==> src/rtl/seven_segment_scanner_if.sv <==
// ============================================================================
//  Module   : seven_segment_scanner_if
//  Purpose  : Load/display bundle between a value source and the scanner.
//  Revision : 1.0 - initial release
// ============================================================================
`default_nettype none

interface seven_segment_scanner_if #(
    parameter int DIGITS = 4
);
    logic                  load;
    logic [4*DIGITS-1:0]   value;
    logic [DIGITS-1:0]     dp_in;
    logic [DIGITS-1:0]     blank_in;
    logic [DIGITS-1:0]     anode;
    logic [6:0]            seg;
    logic                  dp;
    logic                  frame_done;

    modport master (
        output load, value, dp_in, blank_in,
        input  anode, seg, dp, frame_done
    );

    modport slave (
        input  load, value, dp_in, blank_in,
        output anode, seg, dp, frame_done
    );
endinterface

`default_nettype wire

==> src/rtl/seven_segment_scanner.sv <==
// ============================================================================
//  Module   : seven_segment_scanner
//  Purpose  : Common-anode multiplexed 7-segment driver with blanking gaps and
//             a double-buffered display value swapped only at frame ends.
//  Revision : 1.0 - initial release
// ============================================================================
`default_nettype none

module seven_segment_scanner #(
    parameter int DIGITS       = 4,
    parameter int CLOCK_FREQ   = 100_000_000,
    parameter int REFRESH_US   = 1000,
    parameter int BLANK_CYCLES = 100           // 1 .. TICK-1
) (
    input  wire logic               clk,
    input  wire logic               rst,
    seven_segment_scanner_if.slave  bus
);

    localparam int c_TICK  = CLOCK_FREQ / 1_000_000 * REFRESH_US;
    localparam int c_CNT_W = $clog2(c_TICK);
    localparam int c_IDX_W = (DIGITS > 1) ? $clog2(DIGITS) : 1;

    localparam logic [c_CNT_W-1:0] c_CNT_LAST   = c_CNT_W'(c_TICK - 1);
    localparam logic [c_CNT_W-1:0] c_BLANK_LAST = c_CNT_W'(BLANK_CYCLES - 1);
    localparam logic [c_IDX_W-1:0] c_IDX_LAST   = c_IDX_W'(DIGITS - 1);

    localparam logic [0:0] c_ST_BLANK = 1'b0;
    localparam logic [0:0] c_ST_DRIVE = 1'b1;

    logic [0:0]          r_state;
    logic [c_CNT_W-1:0]  r_cnt;
    logic [c_IDX_W-1:0]  r_idx;

    logic [4*DIGITS-1:0] r_act_val;
    logic [DIGITS-1:0]   r_act_dp;
    logic [DIGITS-1:0]   r_act_blank;
    logic [4*DIGITS-1:0] r_pend_val;
    logic [DIGITS-1:0]   r_pend_dp;
    logic [DIGITS-1:0]   r_pend_blank;
    logic                r_pend_valid;

    logic [DIGITS-1:0]   r_anode;
    logic [6:0]          r_seg;
    logic                r_dp;
    logic                r_frame_done;

    logic                w_slot_end;
    logic                w_frame_end;
    logic [3:0]          w_nibble;
    logic [DIGITS-1:0]   w_anode_nxt;
    logic [6:0]          w_seg_nxt;
    logic                w_dp_nxt;

    function automatic logic [6:0] f_decode(input logic [3:0] n);
        case (n)
            4'h0: f_decode = 7'b1000000;
            4'h1: f_decode = 7'b1111001;
            4'h2: f_decode = 7'b0100100;
            4'h3: f_decode = 7'b0110000;
            4'h4: f_decode = 7'b0011001;
            4'h5: f_decode = 7'b0010010;
            4'h6: f_decode = 7'b0000010;
            4'h7: f_decode = 7'b1111000;
            4'h8: f_decode = 7'b0000000;
            4'h9: f_decode = 7'b0010000;
            4'hA: f_decode = 7'b0001000;
            4'hB: f_decode = 7'b0000011;
            4'hC: f_decode = 7'b1000110;
            4'hD: f_decode = 7'b0100001;
            4'hE: f_decode = 7'b0000110;
            default: f_decode = 7'b0001110;
        endcase
    endfunction

    assign w_slot_end  = (r_cnt == c_CNT_LAST);
    assign w_frame_end = w_slot_end && (r_idx == c_IDX_LAST);
    assign w_nibble    = r_act_val[r_idx*4 +: 4];

    // Output registers reflect the phase of the cycle being retired, so all
    // three display outputs and frame_done move together on one edge.
    always_comb begin
        w_anode_nxt = '1;
        w_seg_nxt   = 7'h7F;
        w_dp_nxt    = 1'b1;
        if (r_state == c_ST_DRIVE) begin
            w_seg_nxt = f_decode(w_nibble);
            w_dp_nxt  = ~r_act_dp[r_idx];
            for (int i = 0; i < DIGITS; i++) begin
                if ((c_IDX_W'(i) == r_idx) && !r_act_blank[i]) begin
                    w_anode_nxt[i] = 1'b0;
                end
            end
        end
    end

    always_ff @(posedge clk) begin
        if (rst) begin
            r_state      <= c_ST_BLANK;
            r_cnt        <= '0;
            r_idx        <= '0;
            r_act_val    <= '0;
            r_act_dp     <= '0;
            r_act_blank  <= '0;
            r_pend_val   <= '0;
            r_pend_dp    <= '0;
            r_pend_blank <= '0;
            r_pend_valid <= 1'b0;
            r_anode      <= '1;
            r_seg        <= 7'h7F;
            r_dp         <= 1'b1;
            r_frame_done <= 1'b0;
        end else begin
            r_cnt <= w_slot_end ? '0 : r_cnt + 1'b1;

            case (r_state)
                c_ST_BLANK: begin
                    if (r_cnt == c_BLANK_LAST) begin
                        r_state <= c_ST_DRIVE;
                    end
                end
                default: begin
                    if (w_slot_end) begin
                        r_state <= c_ST_BLANK;
                        r_idx   <= (r_idx == c_IDX_LAST) ? '0 : r_idx + 1'b1;
                    end
                end
            endcase

            r_anode      <= w_anode_nxt;
            r_seg        <= w_seg_nxt;
            r_dp         <= w_dp_nxt;
            r_frame_done <= w_frame_end;

            if (bus.load) begin
                r_pend_val   <= bus.value;
                r_pend_dp    <= bus.dp_in;
                r_pend_blank <= bus.blank_in;
                r_pend_valid <= 1'b1;
            end

            // A load coinciding with the boundary bypasses the pending buffer.
            if (w_frame_end) begin
                r_pend_valid <= 1'b0;
                if (bus.load) begin
                    r_act_val   <= bus.value;
                    r_act_dp    <= bus.dp_in;
                    r_act_blank <= bus.blank_in;
                end else if (r_pend_valid) begin
                    r_act_val   <= r_pend_val;
                    r_act_dp    <= r_pend_dp;
                    r_act_blank <= r_pend_blank;
                end
            end
        end
    end

    assign bus.anode      = r_anode;
    assign bus.seg        = r_seg;
    assign bus.dp         = r_dp;
    assign bus.frame_done = r_frame_done;

endmodule

`default_nettype wire

==> src/flat_wrapper.sv <==
// flat-port wrapper written by rule: the top's interface ports become plain ports
module seven_segment_scanner_flat 
#(
    parameter int DIGITS       = 4,
    parameter int CLOCK_FREQ   = 100_000_000,
    parameter int REFRESH_US   = 1000,
    parameter int BLANK_CYCLES = 100                         
)
  (clk, rst, bus_load, bus_value, bus_dp_in, bus_blank_in, bus_anode, bus_seg, bus_dp, bus_frame_done);
  seven_segment_scanner_if #(.DIGITS(DIGITS)) bus_i ();
  input  wire logic clk;
  input  wire logic rst;
  input wire logic [$bits(bus_i.load)-1:0] bus_load;
  input wire logic [$bits(bus_i.value)-1:0] bus_value;
  input wire logic [$bits(bus_i.dp_in)-1:0] bus_dp_in;
  input wire logic [$bits(bus_i.blank_in)-1:0] bus_blank_in;
  output wire logic [$bits(bus_i.anode)-1:0] bus_anode;
  output wire logic [$bits(bus_i.seg)-1:0] bus_seg;
  output wire logic [$bits(bus_i.dp)-1:0] bus_dp;
  output wire logic [$bits(bus_i.frame_done)-1:0] bus_frame_done;
  assign bus_i.load = bus_load;
  assign bus_i.value = bus_value;
  assign bus_i.dp_in = bus_dp_in;
  assign bus_i.blank_in = bus_blank_in;
  assign bus_anode = bus_i.anode;
  assign bus_seg = bus_i.seg;
  assign bus_dp = bus_i.dp;
  assign bus_frame_done = bus_i.frame_done;
  seven_segment_scanner #(.DIGITS(DIGITS), .CLOCK_FREQ(CLOCK_FREQ), .REFRESH_US(REFRESH_US), .BLANK_CYCLES(BLANK_CYCLES)) u_core (.clk(clk), .rst(rst), .bus(bus_i));
endmodule
==> config.mk <==
export PLATFORM = ihp-sg13g2
export DESIGN_NAME = seven_segment_scanner_flat
export DESIGN_NICKNAME = d
export VERILOG_FILES = /design/src/rtl/seven_segment_scanner_if.sv /design/src/rtl/seven_segment_scanner.sv /design/src/flat_wrapper.sv
export SDC_FILE = /design/constraint.sdc
export NUM_CORES = 1
export LEC_CHECK = 0
export BUFFER_PORTS_ARGS = -buffer_cell sg13g2_buf_2
export CAP_MARGIN = 30
export CORE_UTILIZATION = 55
export CTS_BUF_LIST = sg13g2_buf_4
export DETAILED_ROUTE_END_ITERATION = 7
export GPL_ROUTABILITY_DRIVEN = 0
export MAX_ROUTING_LAYER = Metal4
export PLACE_DENSITY_LB_ADDON = 0.3
export SLEW_MARGIN = 20
export SYNTH_ARGS = -nofsm -noshare
export SYNTH_HDL_FRONTEND = slang
export SYNTH_SLANG_ARGS = --single-unit
export TNS_END_PERCENT = 30
==> constraint.sdc <==
create_clock -name clk -period 3.7 [get_ports clk]
set_input_delay 0.555 -clock clk [delete_from_list [all_inputs] [get_ports clk]]
set_output_delay 0.555 -clock clk [all_outputs]
set_load 0.05 [all_outputs]
==> results of run 1 <==
## flip-flops by register name, indices dropped and copies added (netlist names), 2 cells and up
| register | cells |
|---|---|
| u_core.r_cnt | 17 |
| u_core.r_pend_dp | 4 |
| u_core.r_act_blank | 4 |
| u_core.r_act_val | 16 |
| u_core.bus.seg | 7 |
| u_core.bus.anode | 4 |
| u_core.r_pend_val | 16 |
| u_core.r_act_dp | 4 |
| u_core.r_pend_blank | 4 |
| u_core.r_idx | 2 |
## layer usage
layer,global-route usage (%),part of all wire [%],vias up,wire length (µm)
Metal5,-,0,-,0
Metal4,0,2.4,0,248
Metal1,-,-,1472,-
Metal2,18.49,55,1156,5847
Metal3,10.91,42,43,4455
## logic make-up after synthesis
logic type,after synthesis
buf+inv,24
other cells,1
simple gates,156
xor+xnor,18
compound gates,39
mux,29
flops,82
## per-stage QoR
step | setup slack, ns | total power, W | utilization (%) | hold slack, ns | instances
after floorplan | 2.443 | 0.001248 | - | 0.2819 | 430
after global placement | 2.077 | 0.001264 | 63.85 | 0.2991 | 476
after detailed placement | 2.009 | 0.001266 | 63.85 | 0.3066 | 476
after CTS | 2.084 | 0.001643 | 66.50 | 0.3193 | 507
after global routing | 1.960 | 0.001691 | 66.50 | 0.3379 | 507
final | 2.101 | 0.001634 | 66.50 | 0.3148 | 507
## where the power goes
group	internal [W]	switching (W)
combinational	0.0000202	0.0000320
clock	0.000179	0.000203
sequential	0.00120	0.00000456
total	0.00139	0.000239
## layout make-up
class | instances | share of cell area (%)
tie | 82 | 7.331
multi-input combinational | 242 | 32.21
inverter | 6 | 0.4023
clock buffer | 17 | 3.040
sequential | 82 | 49.49
timing repair buffer | 64 | 6.594
clock inverter | 14 | 0.9388
## path summary, 6_finish.rpt
| kind | to | startpoint | slack (ns) | cells after the start |
|---|---|---|---|---|
| worst min register to register | u_core.r_pend_blank[3]$_SDFFE_PP0P_ | u_core.r_pend_blank[3]$_SDFFE_PP0P_ | 0.31 | 2 |
| worst min-delay path | u_core.r_pend_blank[3]$_SDFFE_PP0P_ | u_core.r_pend_blank[3]$_SDFFE_PP0P_ | 0.31 | 2 |
| worst max-delay path | u_core.r_act_val[0]$_SDFFE_PP0P_ | u_core.r_cnt[0]$_SDFF_PP0_ | 2.10 | 6 |
| worst max register to register | u_core.r_act_val[0]$_SDFFE_PP0P_ | u_core.r_cnt[0]$_SDFF_PP0_ | 2.10 | 6 |
## placed cells by master (no fill, tap or decap), drive strengths merged
master,synthesis,layout
mux4,5,5
nor3,4,4
or4,3,3
inv,6,20
or2,1,1
a21oi,31,31
mux2,24,24
nor2,25,25
a221oi,1,1
and2,4,4
and3,1,1
nand3,7,7
xor2,10,10
buf,16,81
a22oi,1,1
nor2b,31,31
nand4,9,9
o21ai,6,6
nand2b,27,27
dfrbpq,82,82
nand2,38,38
tiehi,1,82
xnor2,8,8
or3,1,1
nor4,5,5
## critical path, delay by kind of cell, from the launching register on
family        cells  cell delay (ns)
simple gates      4             0.83
flops             1             0.24
buf+inv           1             0.22
mux               1             0.19
==> run summary, run 1 <==
Tcrit/Tclk final = 43.23%
CP Data Required Time = 3.87 ns
gr usage total = 9.906%
status = finished with violations
Die H = 146.8 µm
worst-skew pair later-pin latency = 0.28 ns
WL final = 10.55 mm
simple-gate share of the synthesized area = 19.78%
die outline width = 146.8 µm
root buf cell = buf_4
Leak = 286.0 nW
Cell variety after synth = 33
Setup Viol. Count Final = 0
Compound-Gate Fraction of Synth Area = 5.256%
max_cap viols = 0
total global routing overflow = 0
Pins Over Slew Limit = 0
Area contributors post-synth = dfrbpq_1 (58%), mux2_1 (5.3%), a21oi_1 (4.1%), nor2b_1 (4.1%), nand2_1 (3.9%)
I/O Buffers = 39
worst-path cell chain = nand4_1 -> nor2_2 -> and3_2 -> nand2_2 -> buf_1 -> mux2_2
TAP cells = 0
flop and latch count out of synthesis = 82
Mapped Area = 6869 µm²
xor/xnor share of the synthesized area = 3.804%
Die ar. = 21,540 µm²
Mean Syn Cell Area = 19.68 µm²
Post-Place Cell Area = 7795 µm²
multi-input logic area = 2615 µm²
Worst Clk Skew = 0.005960 ns
max-fanout violation count = 1
I/O pin count = 40
Post-Route Setup TNS = 0 ns
Post CTS Setup Buffer Count = 0
failing checks = fanout limit
ANT cells = 0
post-synthesis mux area share = 9.218%
CTS Buf Count = 17
cell area after layout = 8118 µm²
Hold Fails Final Rpt = 0
post-synth top area share = 58.48%
Core Area = 12,210 µm²
Largest stage delay, worst path = 0.32 ns
f_max = 0.6252 GHz
Main synth FF type = dfrbpq_1
FF+latch area = 4017 µm²
Reg clk slew, reported paths = 0.05 ns
largest family of logic cells by synthesized area = simple AND/OR/NAND/NOR gates
first-pass GRT wire length = 17.53 mm
worst-path maximum fanout = 8
worst-margin pin slew = 0.3808 ns
leading area contributor after synthesis = dfrbpq_1
post-route minimum period = 1.599 ns
FP Rows = 29
Slowest cell on crit path = nand4_1
CP arrival = 1.77 ns
Max-slew headroom = 84.81%
Yosys warning count = 1
H-tree depth = 4
initial DRC count = 149
Pwr Density = 201.3 nW/µm²
top cells by count, synth = dfrbpq_1 (82), nand2_1 (37), a21oi_1 (31), nor2b_1 (31), nand2b_1 (27)
layout cell share with drive strength beyond 1 = 12.62%
CTS max path bufs = 2
register area share after synthesis = 58.48%
clock sinks = 82
post-route antenna net violation count = 0
CTS resizes = 0
Hold Buf Count CTS = 0
maximum vdd ir drop = 0.002063 V
NumNets Final = 522
vias in the first global route = 2,833
via count = 2,671
Detailed Place HPWL = 8.074 mm
most common cell in the synthesized netlist = dfrbpq_1
Filler cells = 627
DRC viols = 0
largest net degree at the start of global routing = 17
1st-pass router iterations = 4
RSZ-0062 raised after global routing = no
antenna violations before repair = 0
drt wl/cell = 20.81 µm
Initial Util = 56.27%
Crit. End Element = flop
Hold Crit Class = reg2reg
Via density = 5.268
area delta synth->final = 18.17%
Cells after Synth = 349
WS Path Type = reg2reg
CTS tree = built
Worst Setup Start Kind = flop
(Power assumes the default switching activity.)
==> run 2, diff against run 1 <==
==> constraint.sdc (replaced) <==
create_clock -name clk -period 1.6 [get_ports clk]
set_input_delay 0.24 -clock clk [delete_from_list [all_inputs] [get_ports clk]]
set_output_delay 0.24 -clock clk [all_outputs]
set_load 0.05 [all_outputs]
==> run 2 against run 1 <==
  * The flow still finishes with violations (fanout limit)
  * Die area unchanged
  * Sequential cell count stayed put
  * Maximum frequency increased by 12%
  * Largest power group unchanged
  * Combinational power is 130% higher
  * Via count up 1.0%
  * Power rose by 130%
  * Clock skew increased by 0.0020 ns
  * Utilization rose by 0.13 points
  * Worst hold slack worse by 0.18 ns
  * Highest routed layer unchanged
==> run summary, run 2 (synthesis results as in run 1) <==
status = finished with violations
failing checks = fanout limit
Core Area = 12,210 µm² (unchanged)
I/O pin count = 40 (unchanged)
H-tree depth = 4 (unchanged)
FP Rows = 29 (unchanged)
Reg with most FFs = u_core.r_cnt
Hold Crit Class = in2reg
Pwr Density = 463.8 nW/µm² (+130%)
Place WS = 0.1899 ns (-1.819 ns)
WS Path Type = reg2reg
total global routing overflow = 0 (unchanged)
depth of the worst register-to-register path = 6 (unchanged)
1st-pass router iterations = 4 (unchanged)
vias in the first global route = 2,914 (+2.9%)
max-fanout violation count = 1 (unchanged)
ANT cells = 0 (unchanged)
Post CTS Setup Buffer Count = 0 (unchanged)
most frequent cells in the layout = dfrbpq_1 (82), tiehi (82), buf_2 (40), nand2_1 (37)
CTS Buf Count = 17 (unchanged)
multi-input logic area = 2615 µm² (unchanged)
CTS resizes = 0 (unchanged)
I/O Buffers = 39 (unchanged)
final worst slack = 0.1770 ns (-1.924 ns)
f_max = 0.7027 GHz (+12%)
FF+latch area = 4017 µm² (unchanged)
Hold Buf Count CTS = 0 (unchanged)
worst r2r src = u_core.r_cnt[0]$_SDFF_PP0_
Leak = 293.1 nW (+2.5%)
DRC viols = 0 (unchanged)
via count = 2,699 (+1.0%)
Finished Core Util = 66.63% (+0.13 points)
hold path cells = 2 (unchanged)
CTS tree = built
initial DRC count = 146 (-2.0%)
Max-slew headroom = 84.05% (-0.76 points)
post-route antenna net violation count = 0 (unchanged)
CP arrival = 1.58 ns (-0.19 ns)
die outline width = 146.8 µm (unchanged)
area delta synth->final = 18.41%
max reg flops = 17 (unchanged)
worst-skew pair later-pin latency = 0.28 ns (about the same)
Worst Clk Skew = 0.007986 ns (+0.002026 ns)
root buf cell = buf_4
Via density = 5.313 (+0.85%)
drt wl/cell = 19.87 µm (-4.5%)
Post-Route Setup TNS = 0 ns (unchanged)
max_cap viols = 0 (unchanged)
Tcrit/Tclk final = 88.94% (+46 points)
Detailed Place HPWL = 7.923 mm (-1.9%)
maximum vdd ir drop = 0.006615 V (+220%)
Hold Fails Final Rpt = 0 (unchanged)
WL final = 10.10 mm (-4.3%)
Reg clk slew, reported paths = 0.05 ns (about the same)
antenna violations before repair = 0 (unchanged)
CP Data Required Time = 1.76 ns (-2.11 ns)
Worst R2R Setup Slack = 0.18 ns (-1.92 ns)
Design Power = 0.003772 W (+130%)
NumNets Final = 523 (+0.19%)
Die ar. = 21,540 µm² (unchanged)
top flop regs = u_core.r_cnt (17), u_core.r_act_val (16), u_core.r_pend_val (16)
worst-path maximum fanout = 5 (-3)
post-route minimum period = 1.423 ns (-0.1764 ns)
Endpoint, Worst Hold = u_core.r_idx[1]$_SDFFE_PP0P_
clock sinks = 82 (unchanged)
worst-margin pin slew = 0.3999 ns (+0.01910 ns)
Crit. End Element = flop
Initial Util = 56.27% (unchanged)
TAP cells = 0 (unchanged)
Worst Setup Start Kind = flop
RR Endpoint = u_core.r_cnt[16]$_SDFF_PP0_
layout cell share with drive strength beyond 1 = 12.99% (+0.37 points)
Die H = 146.8 µm (unchanged)
Pins Over Slew Limit = 0 (unchanged)
RSZ-0062 raised after global routing = no
CTS max path bufs = 2 (unchanged)
first-pass GRT wire length = 16.83 mm (-4.0%)
largest net degree at the start of global routing = 17 (unchanged)
Setup Viol. Count Final = 0 (unchanged)
gr usage total = 9.265% (-0.64 points)
hold_sp = rst
Filler cells = 577 (-8.0%)
run 2: changes by cell type in the layout (fill, tap and decap cells not counted):
cell / before / now
buf_2: 39 / 40
buf_4: 17 / 18
buf_1: 25 / 24
run 2: layout make-up:
type / count / share of cell area (%)
flip-flops and latches: 82 / 49.39
inverters: 6 / 0.4015
repair buffers: 65 / 6.781
multi-input cells: 242 / 32.14
clock inverters: 14 / 0.9369
tie cells: 82 / 7.317
clock buffers: 17 / 3.034
run 2: worst max-delay path, stage by stage (launching register included):
cell and delay [ns]:
dfrbpq_1 0.23, nand4_1 0.17, buf_1 0.14, nor4_1 0.37, nand4_1 0.22, xor2_1 0.14
nor2_1 0.06
run 2: how the worst max path moves through the flow:
stage | slack, ns | cells past startpoint | start | endpoint
floorplan | 0.34 | 6 | u_core.r_cnt[0]$_SDFF_PP0_ | u_core.r_act_dp[0]$_SDFFE_PP0P_
global placement | 0.23 | 6 | u_core.r_cnt[11]$_SDFF_PP0_ | u_core.r_act_val[0]$_SDFFE_PP0P_
detailed placement | 0.19 | 6 | u_core.r_cnt[0]$_SDFF_PP0_ | u_core.r_cnt[16]$_SDFF_PP0_
CTS | 0.17 | 6 | u_core.r_cnt[0]$_SDFF_PP0_ | u_core.r_cnt[16]$_SDFF_PP0_
global route | 0.06 | 6 | u_core.r_cnt[0]$_SDFF_PP0_ | u_core.r_cnt[16]$_SDFF_PP0_
finish | 0.18 | 6 | u_core.r_cnt[0]$_SDFF_PP0_ | u_core.r_cnt[16]$_SDFF_PP0_
run 2: metrics by stage:
step / hold WS (ns) / instance area (µm²) / cells
after floorplan: 0.2819 / 7457 / 430
after global placement: 0.3038 / 7811 / 477
after detailed placement: 0.3040 / 7811 / 477
after CTS: 0.1279 / 8134 / 508
after global routing: 0.1165 / 8134 / 508
final: 0.1323 / 8134 / 508
run 2: power by group:
group          total, W  switching (W)  internal (W)
Clock          0.000877       0.000463      0.000414
Combinational  0.000122      0.0000745     0.0000476
Sequential      0.00277     0.00000932       0.00276
run 2: routing by layer:
layer	global-route usage [%]	share of wire, %	routed length (µm)	up-vias
Metal1	-	-	-	1473
Metal3	10.71	43	4376	49
Metal4	0.1073	2.7	275	0
Metal2	16.52	54	5443	1177
Metal5	-	0	0	-
==> run 3, diff against run 2 <==
--- a/config.mk
+++ b/config.mk
@@ -5,12 +5,14 @@
 export SDC_FILE = /design/constraint.sdc
 export NUM_CORES = 1
 export LEC_CHECK = 0
+export ABC_AREA = 1
 export BUFFER_PORTS_ARGS = -buffer_cell sg13g2_buf_2
 export CAP_MARGIN = 30
 export CORE_UTILIZATION = 55
 export CTS_BUF_LIST = sg13g2_buf_4
 export DETAILED_ROUTE_END_ITERATION = 7
 export GPL_ROUTABILITY_DRIVEN = 0
+export GPL_TIMING_DRIVEN = 0
 export MAX_ROUTING_LAYER = Metal4
 export PLACE_DENSITY_LB_ADDON = 0.3
 export SLEW_MARGIN = 20
==> run 3 against run 2 <==
  * The run ends with fanout limit, setup timing unresolved
  * Critical endpoint is now u_core.r_cnt[14]$_SDFF_PP0_
  * Worst hold slack gained 0.049 ns
  * Register-to-register slack lost 0.20 ns
  * Maximum frequency shrank 12%
  * Synthesized area grew 1.5%
  * Sequential cell count is the same
  * Critical path type unchanged
==> run summary, run 3 <==
Main synth FF type = dfrbpq_1
max_cap viols = 0 (unchanged)
TAP cells = 0 (unchanged)
largest net degree at the start of global routing = 17 (unchanged)
maximum vdd ir drop = 0.008227 V (+24%)
clock sinks = 82 (unchanged)
DRC viols = 0 (unchanged)
max reg flops = 17 (unchanged)
Reg with most FFs = u_core.r_cnt
commonest non-fill, non-tap cell in the layout = inv_1
f_max = 0.6169 GHz (-12%)
CP Data Required Time = 1.77 ns (about the same)
Initial Util = 56.62% (+0.34 points)
post-route minimum period = 1.621 ns (+0.1979 ns)
die outline width = 147.6 µm (+0.56%)
Yosys warning count = 1 (unchanged)
Area contributors post-synth = dfrbpq_1 (58%), nor2_1 (8.2%), inv_1 (7.8%), a21o_1 (4.6%), o21ai_1 (4.4%)
worst-path cell chain = nand2_2 -> nor3_2 -> nand4_1 -> nor3_2 -> nand4_1 -> buf_1 -> buf_1 -> nor2_1 -> nor2_1 -> nor3_2
Mapped Area = 6971 µm² (+1.5%)
Tcrit/Tclk final = 101.3% (+12 points)
root buf cell = buf_4
worst r2r src = u_core.r_cnt[1]$_SDFF_PP0_
Pins Over Slew Limit = 0 (unchanged)
Worst Setup SP = u_core.r_cnt[1]$_SDFF_PP0_
initial DRC count = 225 (+54%)
Metal2 Wirelength = 6.885 mm (+26%)
Detailed Place HPWL = 9.171 mm (+16%)
post-synth top area share = 57.63% (-0.85 points)
Metal4 wire len = 677 µm (+150%)
WL final = 12.22 mm (+21%)
CP arrival = 1.79 ns (+0.21 ns)
top cells by count, synth = inv_1 (100), dfrbpq_1 (82), nor2_1 (79), o21ai_1 (34), a21oi_1 (30)
worst-skew pair later-pin latency = 0.30 ns (+0.02 ns)
Reg clk slew, reported paths = 0.05 ns (about the same)
leading area contributor after synthesis = dfrbpq_1
FP Rows = 29 (unchanged)
Most Frequent Cell on Critical Path = nor3_2
gr usage total = 10.97% (+1.7 points)
Cell variety after synth = 25 (-24%)
Leak = 271.5 nW (-7.4%)
1st-pass router iterations = 5 (+1)
top sig layer = Metal4
Slowest cell on crit path = nand4_1
Setup Viol. Count Final = 1 (+1)
Cells after Synth = 451 (+29%)
Max-slew headroom = 88.26% (+4.2 points)
vias in the first global route = 3,228 (+11%)
Place WS = -0.2321 ns (-0.4220 ns)
CTS tree = built
Crit. End Element = flop
NumNets Final = 649 (+24%)
Die H = 147.6 µm (+0.56%)
area delta synth->final = 22.41%
worst-margin pin slew = 0.2943 ns (-0.1057 ns)
hold_sp = rst
max-fanout violation count = 1 (unchanged)
I/O Buffers = 39 (unchanged)
final worst slack = -0.02089 ns (-0.1979 ns)
most common cell in the synthesized netlist = inv_1
Hold Buf Count CTS = 0 (unchanged)
Mean Syn Cell Area = 15.46 µm² (-21%)
post-route antenna net violation count = 0 (unchanged)
status = finished with violations
Worst Clk Skew = 0.009171 ns (+0.001186 ns)
Metal3 wire length = 4.653 mm (+6.3%)
I/O pin count = 40 (unchanged)
Largest stage delay, worst path = 0.23 ns (-0.14 ns)
H-tree depth = 4 (unchanged)
Post-Place Cell Area = 8036 µm² (+2.9%)
total global routing overflow = 0 (unchanged)
Core Area = 12,310 µm² (+0.86%)
Hold Fails Final Rpt = 0 (unchanged)
worst-path maximum fanout = 4 (-1)
cell area after layout = 8533 µm² (+4.9%)
via count = 3,288 (+22%)
CTS max path bufs = 2 (unchanged)
antenna violations before repair = 0 (unchanged)
register area share after synthesis = 57.63% (-0.85 points)
failing checks = fanout limit, setup timing
first-pass GRT wire length = 19.32 mm (+15%)
layout cell share with drive strength beyond 1 = 13.09% (+0.099 points)
most frequent cells in the layout = inv_1 (113), tiehi (82), nor2_1 (78), dfrbpq_1 (77), buf_2 (45)
Pwr Density = 452.4 nW/µm² (-2.5%)
CTS Buf Count = 17 (unchanged)
Die ar. = 21,780 µm² (+1.1%)
Worst Setup Start Kind = flop
Hold Crit Class = in2reg
ANT cells = 0 (unchanged)
WP buf/inv = 2 (+1)
WS Path Type = reg2reg
RSZ-0062 raised after global routing = yes
Via density = 5.186 (-2.4%)
top flop regs = u_core.r_cnt (17), u_core.r_act_val (16), u_core.r_pend_val (16)
flop and latch count out of synthesis = 82 (unchanged)
delay-heaviest family, CP = simple AND/OR/NAND/NOR gates
drt wl/cell = 19.27 µm (-3.0%)
## run 3: cell count changes after synthesis, sizes merged, moves of 25 or more
cell	delta
o21ai	+28
a21o	+25
nor2	+54
nor2b	-29
inv	+94
## run 3: worst paths after layout
path	endpoint	slack [ns]	cells past startpoint
hold reg to reg	u_core.r_act_val[1]$_SDFFE_PP0P_	0.30	2
hold / removal	u_core.r_state$_SDFF_PP0_	0.18	3
setup / recovery	u_core.r_cnt[14]$_SDFF_PP0_	-0.02	10
setup reg to reg	u_core.r_cnt[14]$_SDFF_PP0_	-0.02	10
## run 3: worst min-delay path, cell delays in order
cell and delay [ns]:
buf_2 0.08, nor3_1 0.05, a21o_1 0.08
## run 3: kinds of logic after synthesis
group / after synthesis / synth area share (%)
AOI/OAI and AO/OA: 95 / 13.92
xor gates and xnor gates: 1 / 0.2082
buffers and inverters: 118 / 9.761
DFF: 82 / 57.63
other: 1 / 0.1041
and+or+nand+nor: 154 / 18.38
## run 3: area by class of cell
cell class / count / area, µm²
Fill cell: 615 / 3779
Sequential cell: 82 / 4026
Inverter: 100 / 546.1
Tie cell: 82 / 595.1
Multi-Input combinational cell: 250 / 2293
Clock buffer: 17 / 246.8
Clock inverter: 14 / 76.20
Buffer: 18 / 136.1
Timing Repair Buffer: 71 / 613.3
## run 3: timing repair
action | in CTS | in global routing
hold endpoints to repair | 0 | 0
setup endpoints to repair | 23 | 31
pin swaps | 2 | 11
resized for setup | 7 | 12
setup buffers | 3 | 12
## run 3: routing by layer
metal | vias up | GRT usage [%]
Metal2 | 1403 | 22.33
Metal4 | 0 | 0
Metal5 | - | -
Metal1 | 1758 | -
Metal3 | 127 | 10.68
## run 3: where the power goes
part | total [W] | switching, W | internal, W
combinational | 0.000178 | 0.000112 | 0.0000662
sequential | 0.00278 | 0.00000857 | 0.00277
clock | 0.000903 | 0.000489 | 0.000414
total | 0.00386 | 0.000610 | 0.00325
## run 3: per-stage QoR
| stage | std cells | total power (W) | utilization [%] | setup TNS (ns) | hold slack, ns |
|---|---|---|---|---|---|
| floorplan | 532 | 0.002923 | - | 0 | 0.2590 |
| global placement | 571 | 0.002968 | 64.26 | 0 | 0.2704 |
| detailed placement | 588 | 0.002982 | 65.27 | -3.097 | 0.2717 |
| CTS | 622 | 0.003879 | 68.26 | 0 | 0.1572 |
| global route | 634 | 0.004000 | 69.30 | -0.2001 | 0.1486 |
| finish | 634 | 0.003860 | 69.30 | -0.02089 | 0.1816 |
